===== config.mk =====
export PLATFORM = ihp-sg13g2
export DESIGN_NAME = spi_shift_engine
export DESIGN_NICKNAME = d
export VERILOG_FILES = /design/src/rtl/spi_shift_engine.sv
export SDC_FILE = /design/constraint.sdc
export NUM_CORES = 1
export LEC_CHECK = 0
export BUFFER_PORTS_ARGS = -buffer_cell sg13g2_buf_2
export CAP_MARGIN = 20
export CORE_UTILIZATION = 64
export CTS_BUF_LIST = sg13g2_buf_4 sg13g2_buf_8
export CTS_CLUSTER_DIAMETER = 50
export CTS_CLUSTER_SIZE = 5
export DETAILED_ROUTE_END_ITERATION = 10
export GPL_TIMING_DRIVEN = 0
export HOLD_SLACK_MARGIN = 0.1
export PLACE_DENSITY_LB_ADDON = 0.12
export SYNTH_ARGS = -nofsm -noshare
export SYNTH_HDL_FRONTEND = slang
export SYNTH_SLANG_ARGS = --single-unit
export TNS_END_PERCENT = 20

===== constraint.sdc =====
create_clock -name wb_clk -period 3.93 [get_ports wb_clk]
set_input_delay 0.393 -clock wb_clk [delete_from_list [all_inputs] [get_ports wb_clk]]
set_output_delay 0.393 -clock wb_clk [all_outputs]
set_load 0.01 [all_outputs]

===== src/rtl/spi_shift_engine.sv =====
// SPI shift engine: gates the free-running sclk onto the pad for len bit periods, shifting
// tx_data out on mosi and miso into rx_data. Define SPI_SHIFT_IRQ_EN for the sticky irq.
module spi_shift_engine #(
    parameter int MAX_LEN = 32
) (
    input  logic               wb_clk,
    input  logic               reset,
    input  logic               sclk,
    input  logic               go,
    input  logic [5:0]         len,
    input  logic               cpol,
    input  logic               cpha,
    input  logic               lsb,
    input  logic [MAX_LEN-1:0] tx_data,
    input  logic               miso,
    output logic [MAX_LEN-1:0] rx_data,
    output logic               busy,
    output logic               done,
    output logic               mosi,
    output logic               sclk_pad,
    output logic               irq,
    input  logic               irq_ack
);
    localparam int IW = $clog2(MAX_LEN);
    localparam int LW = $clog2(MAX_LEN + 1);
    localparam int CW = LW + 1;

    typedef enum logic [1:0] {IDLE, SYNC, RUN, DONE} state_t;
    state_t state, state_d;

    logic               sclk_q;
    logic [MAX_LEN-1:0] tx_l;
    logic [LW-1:0]      len_l;
    logic               cpol_l, cpha_l, lsb_l;
    logic [IW-1:0]      idx;
    logic [CW-1:0]      cnt;

    logic [LW-1:0] len_eff;
    logic          rise, fall, first_lead, last_trail, sample, advance;

    assign len_eff    = (len == 6'd0) ? LW'(MAX_LEN) : LW'(len);
    assign rise       = sclk & ~sclk_q;
    assign fall       = ~sclk & sclk_q;
    // cnt still holds its loaded value only before the very first leading edge
    assign first_lead = rise && (cnt == {len_l, 1'b0});
    assign last_trail = fall && (cnt == CW'(1));
    assign sample     = cpha_l ? fall : rise;
    assign advance    = cpha_l ? (rise && !first_lead) : (fall && !last_trail);

    always_comb begin
        state_d = state;
        case (state)
            IDLE:    if (go) state_d = SYNC;
            SYNC:    if (fall) state_d = RUN;
            RUN:     if (last_trail) state_d = DONE;
            DONE:    state_d = IDLE;
            default: state_d = IDLE;
        endcase
    end

    always_ff @(posedge wb_clk or posedge reset) begin
        if (reset) begin
            state   <= IDLE;
            sclk_q  <= 1'b0;
            tx_l    <= '0;
            len_l   <= '0;
            cpol_l  <= 1'b0;
            cpha_l  <= 1'b0;
            lsb_l   <= 1'b0;
            idx     <= '0;
            cnt     <= '0;
            rx_data <= '0;
        end else begin
            state  <= state_d;
            sclk_q <= sclk;
            case (state)
                IDLE: if (go) begin
                    tx_l    <= tx_data;
                    len_l   <= len_eff;
                    cpol_l  <= cpol;
                    cpha_l  <= cpha;
                    lsb_l   <= lsb;
                    idx     <= lsb ? '0 : IW'(len_eff - LW'(1));
                    rx_data <= '0;
                end
                SYNC: if (fall) cnt <= {len_l, 1'b0};
                RUN: begin
                    if (rise || fall) cnt <= cnt - CW'(1);
                    if (sample) begin
                        if (lsb_l) rx_data[idx] <= miso;
                        else       rx_data <= {rx_data[MAX_LEN-2:0], miso};
                    end
                    if (advance) idx <= lsb_l ? idx + IW'(1) : idx - IW'(1);
                end
                default: ;
            endcase
        end
    end

    // Pad follows sclk only while running; RUN is entered right after a fall, so no runts
    always_comb begin
        sclk_pad = cpol_l;
        case (state)
            IDLE:    sclk_pad = cpol;
            RUN:     sclk_pad = cpol_l ^ sclk;
            default: sclk_pad = cpol_l;
        endcase
    end

    assign mosi = (state == IDLE) ? 1'b0 : tx_l[idx];
    assign busy = (state == SYNC) || (state == RUN);
    assign done = (state == DONE);

`ifdef SPI_SHIFT_IRQ_EN
    // Set on entry to DONE so irq rises with done; an ack during DONE loses to the set
    always_ff @(posedge wb_clk or posedge reset) begin
        if (reset)                                 irq <= 1'b0;
        else if (state_d == DONE || state == DONE) irq <= 1'b1;
        else if (irq_ack)                          irq <= 1'b0;
    end
`else
    logic unused_irq_ack;
    assign unused_irq_ack = irq_ack;
    assign irq = 1'b0;
`endif

endmodule


==> flow_metrics.env, run 1 <==
export IMPL_setup_violations=0
export IMPL_crit_type="reg -> out"
export IMPL_synthDistinctLibCells=37
export IMPL_pwr_share_comb=0.366
export IMPL_violations="max-fanout violations"
export IMPL_dp_slack_ns=2.104
export IMPL_yosysTopAreaCellShare=0.4548
export IMPL_clockBufferDepth=2
export IMPL_nNetsFinal=712
export IMPL_arrival_ns=1.72
export IMPL_synth_cells=512
export IMPL_slowest_delay_ns=0.33
export IMPL_layout_commonest_cell="buf_2"
export IMPL_yosysTopAreaCell="dfrbpq_1"
export IMPL_track_usage=0.1091
export IMPL_hpwl_um=15280
export IMPL_end_kind="primary output"
export IMPL_dpl_cell_area_um2=10600
export IMPL_vias=4414
export IMPL_die_y_um=156.7
export IMPL_period_share=0.5367
export IMPL_fin_skew_ns=0.007865
export IMPL_die_w_um=156.7
export IMPL_setup_reg_to_reg_worst_slack_ns=2.05
export IMPL_netlist_top_cells_area="dfrbpq_1, mux2_1, a22oi_1"
export IMPL_die_area_um2=24560
export IMPL_overflow=0
export IMPL_min_from="sclk"
export IMPL_drv_fanout=1
export IMPL_grt_max_degree=17
export IMPL_finalHoldViolCount=0
export IMPL_tightest_slew_ns=0.3085
export IMPL_crit_family="buffers and inverters"
export IMPL_rsz0062_at_grt="false"
export IMPL_layout_common_cells="buf_2, dfrbpq_1, mux2_1"
export IMPL_cts_root_buffer="buf_4"
export IMPL_cts_tree="built"
export IMPL_p_switching_mw=0.9720
export IMPL_boundaryPins=84
export IMPL_period_minus_slack_ns=2.109
export IMPL_syn_nets=559
export IMPL_pwr_share_clk=0.154
export IMPL_area_growth_syn_to_layout_pct=16.40
export IMPL_post_drt_via_cell_ratio=6.578
export IMPL_n_tap_cell=0
export IMPL_start_util=0.6662
export IMPL_drt_iter0_drc=285
export IMPL_min_to="sclk_q"
export IMPL_max_cap_violations=0
export IMPL_syn_avg_cell_area_um2=18.52
export IMPL_clk_pin_slew_ns=0.04
export IMPL_antenna_found_initial=0
export IMPL_cts_setup_buffers=0
export IMPL_drive_gt1_frac=0.2712
export IMPL_cp_max_fo=8
export IMPL_status="finished, violations left"
export IMPL_path_cells="buf_8, buf_4, buf_1, mux4_1, a22oi_1, nand4_1, nor2b_1, buf_2"
export IMPL_drv_slew=0
export IMPL_hp_class="in -> reg"
export IMPL_min_path_cells=1
export IMPL_gp_congestion=0.5077
export IMPL_design_area_um2=11040
export IMPL_grt_pass1_vias=4486
export IMPL_wire_per_inst_um=28.76
export IMPL_cp_start_kind="flip-flop"
export IMPL_ys_ff_latch=88
export IMPL_synth_area_um2=9480
export IMPL_dr_pass1_iters=5
export IMPL_r2r_end="rx_data[30]"
export IMPL_intPower_mw=2.562
export IMPL_hold_buffers=0
export IMPL_wirelength_um=19300
export IMPL_yosys_warnings=1
export IMPL_leakage_nw=279.9
export IMPL_core_um2=14230
export IMPL_p_sw_frac=0.2750
export IMPL_insertion_delay_ns=0.33
export IMPL_cp_slowest_cell="mux4_1"
export IMPL_ant_nets=0
export IMPL_numPortBuffers=81
export IMPL_holdWs_ns=0.1931
export IMPL_worst_path_buf_inv=4
export IMPL_ff2ff_path_depth=10
export IMPL_tns_ns=0
export IMPL_fmax_mhz=474.1
export IMPL_p_seq_frac=0.481
export IMPL_powerDensity_nw_per_um2=320.3
export IMPL_max_slew_margin=0.8769
export IMPL_cts_inserted_buffers=17
export IMPL_fillers=601
export IMPL_yosys_most_used_dff="dfrbpq_1"
export IMPL_ys_seq_area_frac=0.4548
export IMPL_cp_required_ns=3.54
export IMPL_cts_sinks=88
export IMPL_drc=0
export IMPL_irDropWorstVdd_v=0.006613
export IMPL_grt_pass1_wl_um=30560
export IMPL_final_setup_worst_slack_ns=1.821
export IMPL_timing_rr_start="state[1]"
export IMPL_num_rows=31
export IMPL_cts_resized=0
export IMPL_cts_max_level=4
export IMPL_antennaDiodeCount=0
## cell families after synthesis
kind of cell / after synthesis / share of synthesized area
muxes: 80 / 0.1700
xor gates and xnor gates: 10 / 0.01531
and+or+nand+nor: 151 / 0.1392
DFF: 88 / 0.4548
other: 1 / 0.0007657
AOI/OAI and AO/OA: 120 / 0.1438
buffers and inverters: 62 / 0.07619
## power groups by stage
stage	clock, mW	sequential [mW]	combinational (mW)
final	0.544	1.70	1.29
after detailed placement	0	1.71	1.27
after CTS	0.553	1.70	1.28
after global routing	0.582	1.72	1.40
after floorplan	0	1.68	0.971
after global placement	0	1.70	1.17
## state kept, by name, summed over array words and instances (netlist names)
signal   flops
sclk_q       1
cpha_l       1
len_l        6
cnt          7
cpol_l       1
rx_data     32
state        2
tx_l        32
idx          5
lsb_l        1
## worst max path at each step
stage,start,endpoint,slack (ns),cells after the start
2_1_floorplan,reset,cnt[0],1.81,1
3_3_place_gp,reset,rx_data[24],1.26,2
3_5_place_dp,state[1],rx_data[15],2.10,10
4_1_cts,idx[0],mosi,1.81,8
5_1_grt,idx[0],mosi,1.71,8
6_report,idx[0],mosi,1.82,8
## routing by layer
metal | up-vias | wire, µm | track usage
Metal5 | - | 0 | 0
Metal4 | 0 | 1252 | 0.004636
Metal3 | 203 | 8008 | 0.1606
Metal2 | 2013 | 10040 | 0.2854
Metal1 | 2198 | - | -
## cells in the mapped netlist (all sizes together), types with 4 or more instances
master and number:
dfrbpq 88, mux2 72, buf 52, nor2 51
a21oi 44, a22oi 42, nand2 40, o21ai 25
nor2b 16, and2 12, inv 10, nor3 10
mux4 8, xor2 8, a21o 7, nand3 5
nand2b 4, nor4 4
## through the flow
stage | power (mW) | instances | util
2_1_floorplan | 2.648 | 512 | -
3_3_place_gp | 2.877 | 593 | 0.7178
3_5_place_dp | 2.984 | 646 | 0.7449
4_1_cts | 3.535 | 671 | 0.7755
5_1_grt | 3.702 | 671 | 0.7755
6_report | 3.535 | 671 | 0.7755
## final cells by class
class,instances,area (µm²),area share
timing repair buffer,134,1119,0.1014
inverter,10,54.43,0.004933
tie,1,7.258,0.0006577
multi-input combinational,361,4440,0.4023
clock inverter,8,43.55,0.003946
buffer,52,667.7,0.06051
sequential,88,4311,0.3907
clock buffer,17,391.9,0.03551
Note: power is estimated with default switching activity, not from simulation.
==> inputs of run 2 (changes only) <==
- ABC_AREA: default -> 1
- CORE_UTILIZATION: 64 -> 59
- clock period: 3.93 -> 2 ns (I/O delays scaled with it)
==> flow_metrics.env, run 2 <==
export IMPL_tns_ns=0
export IMPL_antennaDiodeCount=0
export IMPL_layout_commonest_cell="o21ai_1"
export IMPL_setup_violations=0
export IMPL_yosysTopAreaCellShare=0.4629
export IMPL_die_area_um2=25810
export IMPL_antenna_found_initial=0
export IMPL_numPortBuffers=81
export IMPL_yosys_warnings=1
export IMPL_fillers=658
export IMPL_min_to="rx_data[0]"
export IMPL_p_seq_frac=0.482
export IMPL_grt_pass1_vias=5002
export IMPL_post_drt_via_cell_ratio=6.269
export IMPL_start_util=0.6146
export IMPL_slowest_delay_ns=0.19
export IMPL_drv_fanout=1
export IMPL_largestRegisters="rx_data (32), tx_l (32), cnt (7)"
export IMPL_finalHoldViolCount=0
export IMPL_intPower_mw=4.833
export IMPL_crit_type="reg -> out"
export IMPL_ff2ff_path_depth=10
export IMPL_cts_inserted_buffers=17
export IMPL_cts_sinks=88
export IMPL_clk_pin_slew_ns=0.04
export IMPL_period_share=0.9114
export IMPL_yosys_most_used_dff="dfrbpq_1"
export IMPL_synth_cells=610
export IMPL_num_rows=32
export IMPL_cp_start_kind="flip-flop"
export IMPL_p_sw_frac=0.3104
export IMPL_synth_area_um2=9313
export IMPL_pwr_share_clk=0.157
export IMPL_yosysMostFrequentCell="o21ai_1"
export IMPL_leakage_nw=312.9
export IMPL_grt_max_degree=17
export IMPL_cp_max_fo=8
export IMPL_core_um2=15150
export IMPL_max_slew_margin=0.8818
export IMPL_crit_family="buffers and inverters"
export IMPL_cp_slowest_cell="dfrbpq_1"
export IMPL_drv_slew=0
export IMPL_end_kind="primary output"
export IMPL_synthTopCellsByCount="o21ai_1, dfrbpq_1, nand2_1"
export IMPL_arrival_ns=1.62
export IMPL_hp_class="in -> reg"
export IMPL_gp_congestion=0.5237
export IMPL_place_inst=744
export IMPL_pwr_share_comb=0.362
export IMPL_clockBufferDepth=2
export IMPL_nNetsFinal=852
export IMPL_insertion_delay_ns=0.34
export IMPL_drc=0
export IMPL_setup_reg_to_reg_worst_slack_ns=0.38
export IMPL_boundaryPins=84
export IMPL_track_usage=0.1162
export IMPL_dpl_cell_area_um2=10430
export IMPL_status="finished, violations left"
export IMPL_violations="max-fanout violations"
export IMPL_cp_required_ns=1.80
export IMPL_ys_ff_latch=88
export IMPL_irDropWorstVdd_v=0.01344
export IMPL_layout_common_cells="o21ai_1, buf_2, dfrbpq_1"
export IMPL_wirelength_um=21730
export IMPL_p_switching_mw=2.175
export IMPL_multi_input_area_um2=4188
export IMPL_worst_path_buf_inv=5
export IMPL_design_area_um2=11550
export IMPL_wire_per_inst_um=26.80
export IMPL_max_cap_violations=0
export IMPL_stdcell_count=811
export IMPL_n_tap_cell=0
export IMPL_min_path_cells=4
export IMPL_tightest_slew_ns=0.2963
export IMPL_seq_area_um2=4311
export IMPL_overflow=0
export IMPL_min_from="miso"
export IMPL_die_w_um=160.6
export IMPL_fmax_mhz=548.6
export IMPL_grt_pass1_wl_um=34270
export IMPL_synthDistinctLibCells=26
export IMPL_hpwl_um=15790
export IMPL_rsz0062_at_grt="false"
export IMPL_die_y_um=160.6
export IMPL_area_growth_syn_to_layout_pct=24.06
export IMPL_ys_seq_area_frac=0.4629
export IMPL_drive_gt1_frac=0.1813
export IMPL_r2r_end="rx_data[6]"
export IMPL_syn_avg_cell_area_um2=15.27
export IMPL_period_minus_slack_ns=1.823
export IMPL_drt_iter0_drc=476
export IMPL_cts_tree="built"
export IMPL_syn_nets=657
export IMPL_powerDensity_nw_per_um2=606.6
export IMPL_cts_root_buffer="buf_4"
export IMPL_yosysTopAreaCell="dfrbpq_1"
export IMPL_timing_rr_start="state[0]"
export IMPL_netlist_top_cells_area="dfrbpq_1, o21ai_1, mux2_1"
export IMPL_dr_pass1_iters=5
export IMPL_cts_max_level=4
export IMPL_vias=5084
export IMPL_ant_nets=0
export IMPL_path_cells="buf_4, buf_1, nand3_1, buf_1, buf_1, a21oi_1, nor2_1, nand2_1, nor2_1, nor2_1, buf_2"
export IMPL_fin_skew_ns=0.003451
run 2: changes by cell type after synthesis, sizes merged, moves of 9 or more:
cell / delta
buf: -14
a21oi: -24
o21ai: +93
nor2b: +9
nor2: +19
and2: -11
mux2: -38
nand2: +35
nor3: +22
a22oi: -14
nand3: +10
inv: +33
nand2b: +9
run 2: logic make-up after synthesis:
kind of cell	synth area share
AOI/OAI and AO/OA	0.1698
xor gates and xnor gates	0.01091
buffers and inverters	0.08670
DFF	0.4629
muxes	0.06625
other	0.0007794
and+or+nand+nor	0.2026
run 2: layout make-up:
cell class / instances / share of cell area
plain buffers: 38 / 0.04758
clock buffers: 17 / 0.03392
clock inverters: 8 / 0.003769
inverters: 43 / 0.02230
multi-input cells: 440 / 0.3624
flip-flops and latches: 88 / 0.3731
tie cells: 1 / 0.0006281
repair buffers: 176 / 0.1563
run 2: tightest hold or removal path, cell delays in order:
cell     delay [ns]
buf_2          0.07
nor2b_1        0.07
o21ai_1        0.04
o21ai_1        0.05
run 2: worst max-delay path by stage:
stage / endpoint / depth (start not counted) / start
floorplan: cnt[0] / 1 / reset
detailed placement: rx_data[12] / 10 / state[1]
finish: mosi / 11 / idx[2]
global placement: rx_data[8] / 2 / reset
global route: mosi / 11 / idx[2]
CTS: mosi / 11 / idx[2]
run 2: power groups by stage:
| stage | combinational, mW | sequential [mW] | clock (mW) |
|---|---|---|---|
| 2_1_floorplan | 1.74 | 3.32 | 0 |
| 4_1_cts | 2.47 | 3.36 | 1.10 |
| 6_report | 2.53 | 3.38 | 1.10 |
| 5_1_grt | 2.76 | 3.41 | 1.19 |
| 3_3_place_gp | 2.18 | 3.39 | 0 |
| 3_5_place_dp | 2.41 | 3.38 | 0 |
run 2: repair_timing:
action,CTS,global route
hold buffers,42,0
setup buffers,0,0
endpoints found under the hold margin,42,0
resized for setup,0,0
run 2: per-layer routing:
layer,vias to the layer above,wire length [µm],global-route usage,share of wire
Metal2,2305,11320,0.3158,0.52
Metal3,244,8949,0.1637,0.41
Metal1,2533,-,-,-
Metal5,-,7,0,0.00032
Metal4,2,1456,0.004205,0.067
run 2: metrics by stage:
step	hold WS [ns]	power, mW	util	setup WS (ns)
6_report	0.1347	7.008	0.7625	0.1771
5_1_grt	0.1199	7.358	0.7625	0.006037
4_1_cts	0.1208	6.934	0.7625	0.1590
3_5_place_dp	0.2943	5.791	0.6885	0.4018
3_3_place_gp	0.2850	5.568	0.6631	-0.5366
2_1_floorplan	0.2322	5.063	-	0.07070
==> inputs of run 3 (changes only) <==
- RECOVER_POWER: default -> 50
- clock period: 2 -> 1.9 ns (I/O delays scaled with it)
==> flow_metrics.env, run 3 (synthesis gave the netlist of run 2 again) <==
export IMPL_status="finished, violations left"
export IMPL_violations="max-fanout violations"
export IMPL_hpwl_um=15680
export IMPL_nNetsFinal=854
export IMPL_p_seq_frac=0.483
export IMPL_cts_setup_buffers=0
export IMPL_boundaryPins=84
export IMPL_pwr_share_clk=0.157
export IMPL_grt_max_degree=17
export IMPL_grt_pass1_vias=4939
export IMPL_p_sw_frac=0.3096
export IMPL_cts_max_level=4
export IMPL_max_cap_violations=0
export IMPL_n_tap_cell=0
export IMPL_wirelength_um=21910
export IMPL_leakage_nw=312.5
export IMPL_rsz0062_at_grt="false"
export IMPL_overflow=0
export IMPL_p_switching_mw=2.284
export IMPL_arrival_ns=1.56
export IMPL_dpl_cell_area_um2=10440
export IMPL_area_growth_syn_to_layout_pct=24.04
export IMPL_vias=5134
export IMPL_ant_nets=0
export IMPL_cp_required_ns=1.71
export IMPL_worst_path_buf_inv=5
export IMPL_insertion_delay_ns=0.34
export IMPL_finalHoldViolCount=0
export IMPL_fmax_mhz=570.9
export IMPL_post_drt_via_cell_ratio=6.315
export IMPL_crit_family="buffers and inverters"
export IMPL_metal4_length_um=1586
export IMPL_end_kind="primary output"
export IMPL_place_inst=745
export IMPL_drive_gt1_frac=0.1636
export IMPL_slowest_delay_ns=0.19
export IMPL_cts_sinks=88
export IMPL_powerDensity_nw_per_um2=638.7
export IMPL_cp_max_fo=8
export IMPL_wire_per_inst_um=26.95
export IMPL_fillers=658
export IMPL_clockBufferDepth=2
export IMPL_fin_util=0.7623
export IMPL_holdWs_ns=0.1155
export IMPL_fin_skew_ns=0.004145
export IMPL_cts_inserted_buffers=17
export IMPL_die_w_um=160.6
export IMPL_wl_metal2_um=11350
export IMPL_dr_pass1_iters=5
export IMPL_pwr_share_comb=0.360
export IMPL_cts_tree="built"
export IMPL_wl_metal3_um=8937
export IMPL_tightest_slew_ns=0.2681
export IMPL_core_um2=15150
export IMPL_cts_root_buffer="buf_4"
export IMPL_cp_slowest_cell="dfrbpq_1"
export IMPL_largestRegisters="rx_data (32), tx_l (32), cnt (7)"
export IMPL_antennaDiodeCount=0
export IMPL_clk_pin_slew_ns=0.04
export IMPL_tns_ns=0
export IMPL_max_slew_margin=0.8931
export IMPL_drv_fanout=1
export IMPL_layout_common_cells="o21ai_1, dfrbpq_1, buf_1"
export IMPL_die_area_um2=25810
export IMPL_cp_start_kind="flip-flop"
export IMPL_period_share=0.9220
export IMPL_die_y_um=160.6
export IMPL_seq_area_um2=4311
export IMPL_numPortBuffers=81
export IMPL_path_cells="buf_2, buf_1, nor3_1, inv_1, buf_2, a21oi_1, nor2_1, nand2_1, nor2_1, nor2_1, buf_2"
export IMPL_drt_iter0_drc=433
export IMPL_irDropWorstVdd_v=0.01296
export IMPL_setup_violations=0
export IMPL_multi_input_area_um2=4188
export IMPL_drc=0
export IMPL_crit_type="reg -> out"
export IMPL_grt_pass1_wl_um=33820
export IMPL_drv_slew=0
export IMPL_hp_class="in -> reg"
export IMPL_start_util=0.6146
export IMPL_period_minus_slack_ns=1.752
export IMPL_intPower_mw=5.094
export IMPL_stdcell_count=813
export IMPL_antenna_found_initial=0
export IMPL_design_area_um2=11550
export IMPL_gp_congestion=0.5067
export IMPL_layout_commonest_cell="o21ai_1"
export IMPL_num_rows=32
export IMPL_track_usage=0.1153
[run 3: worst min-delay path: stages]
cell and delay, ns:
buf_2 0.07, nor2b_1 0.07, o21ai_1 0.04, o21ai_1 0.05
[run 3: layer usage]
layer | vias up | share of wire | track usage
Metal4 | 6 | 0.072 | 0.003855
Metal3 | 264 | 0.41 | 0.1657
Metal5 | - | 0.0016 | 0
Metal1 | 2531 | - | -
Metal2 | 2333 | 0.52 | 0.3093
[run 3: layout make-up]
class                   count  area share
flip-flops and latches     88      0.3732
multi-input cells         440      0.3625
repair buffers            178      0.1561
plain buffers              38     0.04759
clock buffers              17     0.03392
inverters                  43     0.02230
clock inverters             8    0.003769
tie cells                   1   0.0006282
[run 3: power by group through the flow]
stage / registers (mW) / clock network [mW] / logic, mW
3_5_place_dp: 3.57 / 0 / 2.52
4_1_cts: 3.55 / 1.15 / 2.59
3_3_place_gp: 3.55 / 0 / 2.30
2_1_floorplan: 3.49 / 0 / 1.83
5_1_grt: 3.61 / 1.23 / 2.90
6_report: 3.57 / 1.16 / 2.66
[run 3: worst paths after layout]
| path | from | cells past startpoint | to | slack, ns |
|---|---|---|---|---|
| min in group asynchronous | reset | 3 | lsb_l | 0.27 |
| worst min-delay path | miso | 4 | rx_data[0] | 0.12 |
| worst min register to register | rx_data[31] | 2 | rx_data[31] | 0.30 |
| worst max register to register | state[0] | 10 | rx_data[12] | 0.24 |
| max in group asynchronous | reset | 5 | tx_l[23] | 1.10 |
| worst max-delay path | idx[3] | 11 | mosi | 0.15 |
[run 3: timing repair]
| action | in CTS | in global routing |
|---|---|---|
| hold endpoints to repair | 43 | 0 |
| hold buffers | 43 | 0 |
| gates resized for setup | 0 | 4 |
| setup endpoints to repair | 0 | 1 |
[run 3: metrics by stage]
step | power [mW] | setup WS, ns
after floorplan | 5.323 | 0.7346
after global placement | 5.853 | 0.3532
after detailed placement | 6.089 | 0.2741
after CTS | 7.285 | 0.08275
after global routing | 7.737 | 0.02774
final | 7.379 | 0.1483
